==> src/rtl/aes_round_key_sequencer_if.sv <==
// ---------------------------------------------------------------------------
// aes_round_key_sequencer_if
// Bundles the control, key-expander and round-datapath signals of the
// round key sequencer.
//   master : the sequencer (drives encrypt_en/key_sel, rk_* outputs, status)
//   slave  : the surrounding core (drives start/abort, key_rdy/round_key,
//            rk_ready)
// Signals:
//   start, abort          control requests into the sequencer
//   encrypt_en, key_sel   request to the key expander
//   key_rdy, round_key    response from the key expander (16 bytes)
//   rk_valid/rk_ready     handshake to the round datapath
//   rk_data/rk_round/rk_last  payload of that handshake
//   busy, done, timeout_err   status
// ---------------------------------------------------------------------------
interface aes_round_key_sequencer_if;
  logic                  start;
  logic                  abort;
  logic                  encrypt_en;
  logic [3:0]            key_sel;
  logic                  key_rdy;
  logic [3:0][3:0][7:0]  round_key;
  logic                  rk_valid;
  logic                  rk_ready;
  logic [3:0][3:0][7:0]  rk_data;
  logic [3:0]            rk_round;
  logic                  rk_last;
  logic                  busy;
  logic                  done;
  logic                  timeout_err;

  modport master (
    input  start, abort, key_rdy, round_key, rk_ready,
    output encrypt_en, key_sel, rk_valid, rk_data, rk_round, rk_last,
           busy, done, timeout_err
  );

  modport slave (
    output start, abort, key_rdy, round_key, rk_ready,
    input  encrypt_en, key_sel, rk_valid, rk_data, rk_round, rk_last,
           busy, done, timeout_err
  );
endinterface

==> src/rtl/aes_round_key_sequencer.sv <==
// ---------------------------------------------------------------------------
// aes_round_key_sequencer
// Walks the AES key expander through rounds 0..NUM_ROUNDS, captures each
// round key when key_rdy is seen and hands it to the round datapath over a
// valid/ready handshake. Handles back-pressure, a key_rdy timeout and abort.
// Ports:
//   clk    rising-edge clock
//   reset  asynchronous, active-high reset
//   bus    aes_round_key_sequencer_if.master (see interface header)
// All outputs are decoded from registered state, so there is no
// combinational path from any input to any output.
// ---------------------------------------------------------------------------
module aes_round_key_sequencer #(
  parameter int NUM_ROUNDS     = 10,
  parameter int TIMEOUT_CYCLES = 64
) (
  input  logic                        clk,
  input  logic                        reset,
  aes_round_key_sequencer_if.master   bus
);

  localparam logic [1:0] S_IDLE    = 2'd0;
  localparam logic [1:0] S_REQ     = 2'd1;
  localparam logic [1:0] S_PRESENT = 2'd2;
  localparam logic [1:0] S_DONE    = 2'd3;

  localparam int          TW       = (TIMEOUT_CYCLES > 2) ? $clog2(TIMEOUT_CYCLES) : 1;
  localparam logic [TW-1:0] TMO_MAX = TW'(TIMEOUT_CYCLES - 1);
  localparam logic [3:0]  LAST_RND = 4'(NUM_ROUNDS);

  logic [1:0]           state_q, state_d;
  logic [3:0]           round_q, round_d;
  logic [TW-1:0]        tmo_q, tmo_d;
  logic                 err_q, err_d;
  logic                 cap;
  logic [3:0][3:0][7:0] rk_data_q;
  logic [3:0]           rk_round_q;
  logic                 rk_last_q;

  // Next-state logic. abort outranks every other event in a busy state,
  // including a key capture or a timeout in the same cycle.
  always_comb begin
    state_d = state_q;
    round_d = round_q;
    tmo_d   = tmo_q;
    err_d   = err_q;
    cap     = 1'b0;
    case (state_q)
      S_IDLE: begin
        if (bus.start && !bus.abort) begin
          state_d = S_REQ;
          round_d = 4'd0;
          tmo_d   = '0;
          err_d   = 1'b0;
        end
      end
      S_REQ: begin
        if (bus.abort) begin
          state_d = S_IDLE;
        end else if (bus.key_rdy) begin
          cap     = 1'b1;
          state_d = S_PRESENT;
          tmo_d   = '0;
        end else if (tmo_q == TMO_MAX) begin
          // tmo_q counts REQ cycles already spent, so this is the last one
          err_d   = 1'b1;
          state_d = S_IDLE;
          tmo_d   = '0;
        end else begin
          tmo_d   = tmo_q + 1'b1;
        end
      end
      S_PRESENT: begin
        if (bus.abort) begin
          state_d = S_IDLE;
        end else if (bus.rk_ready) begin
          if (round_q == LAST_RND) begin
            state_d = S_DONE;
          end else begin
            state_d = S_REQ;
            round_d = round_q + 4'd1;
            tmo_d   = '0;
          end
        end
      end
      S_DONE: begin
        state_d = S_IDLE;
      end
      default: state_d = S_IDLE;
    endcase
  end

  always_ff @(posedge clk or posedge reset) begin
    if (reset) begin
      state_q <= S_IDLE;
      round_q <= 4'd0;
      tmo_q   <= '0;
      err_q   <= 1'b0;
    end else begin
      state_q <= state_d;
      round_q <= round_d;
      tmo_q   <= tmo_d;
      err_q   <= err_d;
    end
  end

  // Payload registers only load on a capture in REQ, so they keep the last
  // key across PRESENT back-pressure, abort and timeout.
  always_ff @(posedge clk or posedge reset) begin
    if (reset) begin
      rk_data_q  <= '0;
      rk_round_q <= 4'd0;
      rk_last_q  <= 1'b0;
    end else if (cap) begin
      rk_data_q  <= bus.round_key;
      rk_round_q <= round_q;
      rk_last_q  <= (round_q == LAST_RND);
    end
  end

  logic en;
  assign en = (state_q == S_REQ) || (state_q == S_PRESENT);

  assign bus.encrypt_en  = en;
  assign bus.key_sel     = en ? round_q : 4'd0;
  assign bus.rk_valid    = (state_q == S_PRESENT);
  assign bus.rk_data     = rk_data_q;
  assign bus.rk_round    = rk_round_q;
  assign bus.rk_last     = rk_last_q;
  assign bus.busy        = (state_q != S_IDLE);
  assign bus.done        = (state_q == S_DONE);
  assign bus.timeout_err = err_q;

endmodule

==> src/flat_wrapper.sv <==
// flat-port wrapper written by rule: the top's interface ports become plain ports
module aes_round_key_sequencer_flat 
#(
  parameter int NUM_ROUNDS     = 10,
  parameter int TIMEOUT_CYCLES = 64
)
  (clk, reset, bus_start, bus_abort, bus_key_rdy, bus_round_key, bus_rk_ready, bus_encrypt_en, bus_key_sel, bus_rk_valid, bus_rk_data, bus_rk_round, bus_rk_last, bus_busy, bus_done, bus_timeout_err);
  aes_round_key_sequencer_if bus_i ();
  input  logic clk;
  input  logic reset;
  input wire logic [$bits(bus_i.start)-1:0] bus_start;
  input wire logic [$bits(bus_i.abort)-1:0] bus_abort;
  input wire logic [$bits(bus_i.key_rdy)-1:0] bus_key_rdy;
  input wire logic [$bits(bus_i.round_key)-1:0] bus_round_key;
  input wire logic [$bits(bus_i.rk_ready)-1:0] bus_rk_ready;
  output wire logic [$bits(bus_i.encrypt_en)-1:0] bus_encrypt_en;
  output wire logic [$bits(bus_i.key_sel)-1:0] bus_key_sel;
  output wire logic [$bits(bus_i.rk_valid)-1:0] bus_rk_valid;
  output wire logic [$bits(bus_i.rk_data)-1:0] bus_rk_data;
  output wire logic [$bits(bus_i.rk_round)-1:0] bus_rk_round;
  output wire logic [$bits(bus_i.rk_last)-1:0] bus_rk_last;
  output wire logic [$bits(bus_i.busy)-1:0] bus_busy;
  output wire logic [$bits(bus_i.done)-1:0] bus_done;
  output wire logic [$bits(bus_i.timeout_err)-1:0] bus_timeout_err;
  assign bus_i.start = bus_start;
  assign bus_i.abort = bus_abort;
  assign bus_i.key_rdy = bus_key_rdy;
  assign bus_i.round_key = bus_round_key;
  assign bus_i.rk_ready = bus_rk_ready;
  assign bus_encrypt_en = bus_i.encrypt_en;
  assign bus_key_sel = bus_i.key_sel;
  assign bus_rk_valid = bus_i.rk_valid;
  assign bus_rk_data = bus_i.rk_data;
  assign bus_rk_round = bus_i.rk_round;
  assign bus_rk_last = bus_i.rk_last;
  assign bus_busy = bus_i.busy;
  assign bus_done = bus_i.done;
  assign bus_timeout_err = bus_i.timeout_err;
  aes_round_key_sequencer #(.NUM_ROUNDS(NUM_ROUNDS), .TIMEOUT_CYCLES(TIMEOUT_CYCLES)) u_core (.clk(clk), .reset(reset), .bus(bus_i));
endmodule
==> config.mk <==
export PLATFORM = ihp-sg13g2
export DESIGN_NAME = aes_round_key_sequencer_flat
export DESIGN_NICKNAME = d
export VERILOG_FILES = /design/src/rtl/aes_round_key_sequencer_if.sv /design/src/rtl/aes_round_key_sequencer.sv /design/src/flat_wrapper.sv
export SDC_FILE = /design/constraint.sdc
export NUM_CORES = 1
export LEC_CHECK = 0
export ABC_CLOCK_PERIOD_IN_PS = 4900
export BUFFER_PORTS_ARGS = -buffer_cell sg13g2_buf_2
export CAP_MARGIN = 20
export CORE_MARGIN = 20
export CORE_UTILIZATION = 47
export DETAILED_ROUTE_END_ITERATION = 10
export PLACE_DENSITY = 0.79
export SLEW_MARGIN = 20
export SYNTH_ARGS = -nofsm -noshare
export SYNTH_HDL_FRONTEND = slang
export SYNTH_SLANG_ARGS = --single-unit
==> constraint.sdc <==
create_clock -name clk -period 4.9 [get_ports clk]
set_input_delay 0.98 -clock clk [delete_from_list [all_inputs] [get_ports clk]]
set_output_delay 0.98 -clock clk [all_outputs]
set_load 0.1 [all_outputs]
==> flow_summary.yaml, run 1 <==
cts:
  clk_latency_ns: 0.37
  cts-resized-gates: 0
  hold_buffers: 0
  cts.reportedPaths.clkPinSlew_ns: 0.02
  clk_path_buf_depth: 3
  cts_setup_buffers: 0
  cts.sinks: 146
  cts-root-buf: "buf_8"
  cts_tree: "done"
  numCtsBuffers: 49
  cts_htree_levels: 5
cells_and_area:
  diodes: 0
  syn_to_final_growth_pct: 34.0
  final.fill_count: 1005
  final_cell_mix: "buf_2, dfrbpq_1, mux2_1"
  multiInputGateArea_um2: 3140
  regArea_um2: 7150
  mostFrequentLayoutCell: "buf_2"
  fin_cells: 744
  final_nets: 866
  drive_gt1_share_pct: 44.2
die:
  nWellTaps: 0
  die_area_um2: 37200
  fp.dieH_um: 193
  core_region_area_um2: 22500
  die_w_um: 193
  fp-row-count: 39
  pin_count: 276
  start_util_pct: 48.8
critical_path:
  crit_start: "u_core.state_q[1]$_DFFE_PP0P_"
  cp_num_buf_inv: 3
  slowest_stage: "dfrbpq_1"
  cpPeakStageDelay_ns: 0.23
  critPathRequiredTime_ns: 3.92
  cp.arrival_ns: 1.52
  critical_path.endpoint_type: "output port"
  crit_family: "buffers and inverters"
  path_cells: "buf_1, inv_1, nor2_1, nand2b_1, and2_1, buf_2"
  critPathKind: "reg2out"
  critPathMaxFanout: 7
  rr_startpoint: "u_core.state_q[1]$_DFFE_PP0P_"
  start_kind: "flip-flop"
hold_path:
  worst_hold_startpoint: "u_core.tmo_q[4]$_DFFE_PP0P_"
  hp-class: "reg2reg"
sta:
  setup_viol: 0
  final.period_utilization_pct: 51.0
  drv_fanout: 1
  finalHoldViolations: 0
  skew_ns: 0.00496
  max_freq_ghz: 0.400
  min_period_ns: 2.50
  maxSlewHeadroom_pct: 90.7
  rsz0062_at_grt: "no"
  drv_slew: 0
  tightestPinTransition_ns: 0.233
  final.setup.tns_ns: 0
detailed_routing:
  vias: 4213
  firstDrtPassIters: 4
  routedWlPerCell_um: 33.8
  antenna_left: 0
  post-route-drc-count: 0
  wl_mm: 25.1
  dr.first_iter.drc_count: 179
  viasPerCell: 5.66
global_routing:
  grt_pass1_vias: 4699
  grt.overflow.total: 0
  grt_start_max_net_pins: 17
  grt_usage_pct: 8.88
  grt_first_pass_wirelength_mm: 36.2
  antenna_found_initial: 0
place:
  dp_cells: 681
  io_buffers: 275
  dp_hpwl_mm: 20.1
  place.gp.congestion: 0.634
status:
  status: "finished, violations left"
  violations: "max-fanout violations"
pwr:
  ir_drop_mv: 4.21
  leakage_nw: 620
  cellPowerDensity_nw_per_um2: 356
yosys:
  syn_area_um2: 11000
  syn_nets: 513
  synth_area_per_cell_um2: 29.0
  ys_seq_area_share_pct: 65.1
  synthTopCellsByArea: "dfrbpq_1, mux2_1, buf_16"
  syn_inst: 379
  synth_seq_cells: 146
  synth.largest_area_cell: "dfrbpq_1"
  synth.top_cell.area_share_pct: 65.1
  yosys_warnings: 1
  yosys.cell_types.count: 27
run:
  drv_cap: 0
==> metrics by stage <==
step	cell area, um2	hold slack [ns]	setup WS [ns]	power, mW	utilization (%)
floorplan	11000	0.269	1.22	3.51	-
finish	14700	0.296	2.40	5.24	65.4
detailed placement	13100	0.290	2.16	3.87	58.4
global route	14700	0.316	2.32	5.39	65.4
global placement	13100	0.276	2.26	3.85	58.4
CTS	14700	0.298	2.41	5.27	65.4
==> worst reg2reg max path, delay by kind of cell (launching register included) <==
| family | cells | stage delay (ns) |
|---|---|---|
| flops | 1 | 0.21 |
| mux | 1 | 0.21 |
| simple gates | 2 | 0.36 |
| buf+inv | 5 | 1.13 |
==> report_power, final <==
part | internal, mW | switching (mW) | total (mW)
sequential | 2.05 | 0.123 | 2.18
combinational | 0.358 | 1.32 | 1.68
clock | 0.975 | 0.413 | 1.39
==> cell families (layout without fill, tap and decap cells) <==
| family | after synthesis | after routing | synth area share (%) |
|---|---|---|---|
| multiplexers | 133 | 133 | 22.0 |
| buffers and inverters | 23 | 388 | 6.30 |
| flip-flops | 146 | 146 | 65.1 |
| AO/OA/AOI/OAI | 23 | 23 | 2.06 |
| AND/OR/NAND/NOR | 54 | 54 | 4.53 |
==> final timing paths <==
kind,to,depth (start not counted),slack (ns)
max reg2reg,u_core.bus.rk_data[60]$_DFFE_PP0P_,8,2.86
min in group asynchronous,u_core.bus.rk_data[66]$_DFFE_PP0P_,3,1.07
min reg2reg,u_core.tmo_q[4]$_DFFE_PP0P_,1,0.30
min,u_core.tmo_q[4]$_DFFE_PP0P_,1,0.30
max in group asynchronous,u_core.bus.rk_data[30]$_DFFE_PP0P_,6,3.04
max,bus_key_sel[3],6,2.40
==> state kept, by name, summed over array words and instances, names as in the netlist <==
signal                  count
u_core.bus.rk_data        128
u_core.tmo_q                6
u_core.bus.rk_round         4
u_core.round_q              4
u_core.state_q              2
u_core.bus.rk_last          1
u_core.bus.timeout_err      1
==> layer usage <==
metal   wire length, um  vias to the layer above  GRT usage [%]
Metal5                0                        -              0
Metal4              463                        0              0
Metal3            11400                       65           14.3
Metal2            13300                     1956           22.0
Metal1                -                     2192              -
==> layout make-up <==
class,count,area share (%)
multi-input cells,210,21.3
flip-flops and latches,146,48.6
clock buffers,49,10.2
repair buffers,320,19.2
inverters,5,0.185
clock inverters,14,0.518
==> synthesized netlist by cell type <==
library cell	number
nor4_1	1
nand2b_1	2
a22oi_1	4
nand4_1	1
or2_1	4
nor3_1	1
and2_1	7
nor2_2	2
nor2_1	9
or4_1	2
o21ai_1	8
nand2_2	1
nand2b_2	1
nand2_1	10
inv_1	5
a21o_1	3
buf_8	2
dfrbpq_1	146
nor2b_2	1
nor2b_1	2
buf_2	3
a21oi_1	8
nand3b_1	2
mux2_1	133
buf_16	13
nand3_1	7
and4_1	1
Note: power is estimated with default switching activity, not from simulation.
==> inputs of run 2 (changes only) <==
--- a/config.mk
+++ b/config.mk
@@ -5,7 +5,7 @@
 export SDC_FILE = /design/constraint.sdc
 export NUM_CORES = 1
 export LEC_CHECK = 0
-export ABC_CLOCK_PERIOD_IN_PS = 4900
+export ABC_CLOCK_PERIOD_IN_PS = 2300
 export BUFFER_PORTS_ARGS = -buffer_cell sg13g2_buf_2
 export CAP_MARGIN = 20
 export CORE_MARGIN = 20
==> constraint.sdc (replaced) <==
create_clock -name clk -period 2.3 [get_ports clk]
set_input_delay 0.46 -clock clk [delete_from_list [all_inputs] [get_ports clk]]
set_output_delay 0.46 -clock clk [all_outputs]
set_load 0.1 [all_outputs]
==> flow_summary.yaml, run 2 (synthesized netlist as in run 1, its figures left out) <==
status:
  status: "finished, violations left"
  violations: "max-fanout violations"
place:
  placedInstanceArea_um2: 13200
  io_buffers: 275
  dp_hpwl_mm: 20.5
  place.gp.congestion: 0.645
detailed_routing:
  viasPerCell: 5.51
  routedWlPerCell_um: 33.7
  post-route-drc-count: 0
  firstDrtPassIters: 4
  vias: 4129
  antenna_left: 0
  dr.first_iter.drc_count: 183
  wl_mm: 25.3
die:
  nWellTaps: 0
  core_region_area_um2: 22500
  die_w_um: 193
  die_area_um2: 37200
  start_util_pct: 48.8
  fp-row-count: 39
  fp.dieH_um: 193
  pin_count: 276
sta:
  setup_viol: 0
  skew_ns: 0.00310
  min_period_ns: 1.70
  finalHoldViolations: 0
  rsz0062_at_grt: "no"
  final.setup.tns_ns: 0
  drv_slew: 0
  maxSlewHeadroom_pct: 90.2
  tightestPinTransition_ns: 0.246
  max_freq_ghz: 0.588
  drv_fanout: 1
  final.period_utilization_pct: 74.0
critical_path:
  reg2reg_slack_ns: 0.87
  cp_num_buf_inv: 2
  critPathKind: "reg2out"
  cpPeakStageDelay_ns: 0.22
  rr_startpoint: "u_core.state_q[1]$_DFFE_PP0P_"
  crit_cells: 5
  worstSetupEndpoint: "bus_key_sel[3]"
  rr_endpoint: "u_core.bus.rk_data[12]$_DFFE_PP0P_"
  crit_start: "u_core.state_q[1]$_DFFE_PP0P_"
  slowest_stage: "dfrbpq_1"
  cp.arrival_ns: 1.24
  critPathMaxFanout: 5
  crit_family: "simple AND/OR/NAND/NOR gates"
  critPathRequiredTime_ns: 1.84
  path_cells: "inv_1, nor2_2, nand2b_1, and2_1, buf_2"
  r2r_cells: 6
  start_kind: "flip-flop"
  critical_path.endpoint_type: "output port"
cts:
  cts-resized-gates: 0
  hold_buffers: 0
  clk_path_buf_depth: 3
  cts.sinks: 146
  cts-root-buf: "buf_8"
  clk_latency_ns: 0.36
  cts.reportedPaths.clkPinSlew_ns: 0.03
  cts_setup_buffers: 0
  numCtsBuffers: 49
  cts_htree_levels: 5
  cts_tree: "done"
hold_path:
  hp-class: "in2reg"
cells_and_area:
  mostFrequentLayoutCell: "buf_2"
  final_nets: 872
  fin_area_um2: 14800
  diodes: 0
  drive_gt1_share_pct: 45.2
  largest_reg_flops: 128
  syn_to_final_growth_pct: 34.7
  post-route-util_pct: 65.7
  final_cell_mix: "buf_2, dfrbpq_1, mux2_1"
global_routing:
  grt_start_max_net_pins: 17
  grt.overflow.total: 0
  grt_first_pass_wirelength_mm: 36.3
  grt_usage_pct: 8.90
  grt_pass1_vias: 4626
  antenna_found_initial: 0
pwr:
  power_frac_seq_pct: 41.5
  power.switching_mw: 3.96
  clockPowerShare_pct: 26.5
  switching_share_pct: 35.4
  ir_drop_mv: 7.23
  cellPowerDensity_nw_per_um2: 756
  p_comb_share_pct: 32.1
  p_int_mw: 7.22
  leakage_nw: 624
run:
  drv_cap: 0
==> run 2: layer usage <==
metal	global-route usage, %	up-vias	wire length, um
Metal5	0	-	4
Metal3	15.1	65	12100
Metal4	0	3	240
Metal2	21.1	1878	13000
Metal1	-	2183	-
==> run 2: per-stage QoR <==
step                      setup WS [ns]  hold slack, ns  total power, mW  std cells
after global placement            0.580           0.278             8.21        687
after detailed placement          0.499           0.282             8.25        687
final                             0.598           0.268             11.2        750
after floorplan                   0.235           0.269             7.45        379
after global routing              0.466           0.260             11.5        750
after CTS                         0.569           0.254             11.2        750
==> run 2: power by group through the flow <==
stage	sequential [mW]	combinational, mW	clock (mW)
3_3_place_gp	4.64	3.57	0
3_5_place_dp	4.65	3.60	0
4_1_cts	4.64	3.60	2.99
5_1_grt	4.69	3.67	3.10
2_1_floorplan	6.98	0.474	0
6_report	4.64	3.58	2.96
==> run 2: cell type report <==
type	count	area, um2
clock buffer	49	1500
clock inverter	14	76.2
timing repair buffer	326	2890
fill	982	7710
inverter	5	29.0
sequential	146	7150
multi-input combinational	210	3140
==> run 2: worst min-delay path by stage <==
stage	slack, ns	cells after the start	start	to
floorplan	0.27	1	u_core.tmo_q[4]$_DFFE_PP0P_	u_core.tmo_q[4]$_DFFE_PP0P_
global placement	0.28	2	u_core.bus.timeout_err$_DFFE_PP0P_	u_core.bus.timeout_err$_DFFE_PP0P_
detailed placement	0.28	2	u_core.bus.rk_last$_DFFE_PP0P_	u_core.bus.rk_last$_DFFE_PP0P_
CTS	0.25	2	bus_abort	u_core.state_q[0]$_DFFE_PP0P_
global route	0.26	2	bus_abort	u_core.state_q[0]$_DFFE_PP0P_
finish	0.27	2	bus_abort	u_core.state_q[0]$_DFFE_PP0P_
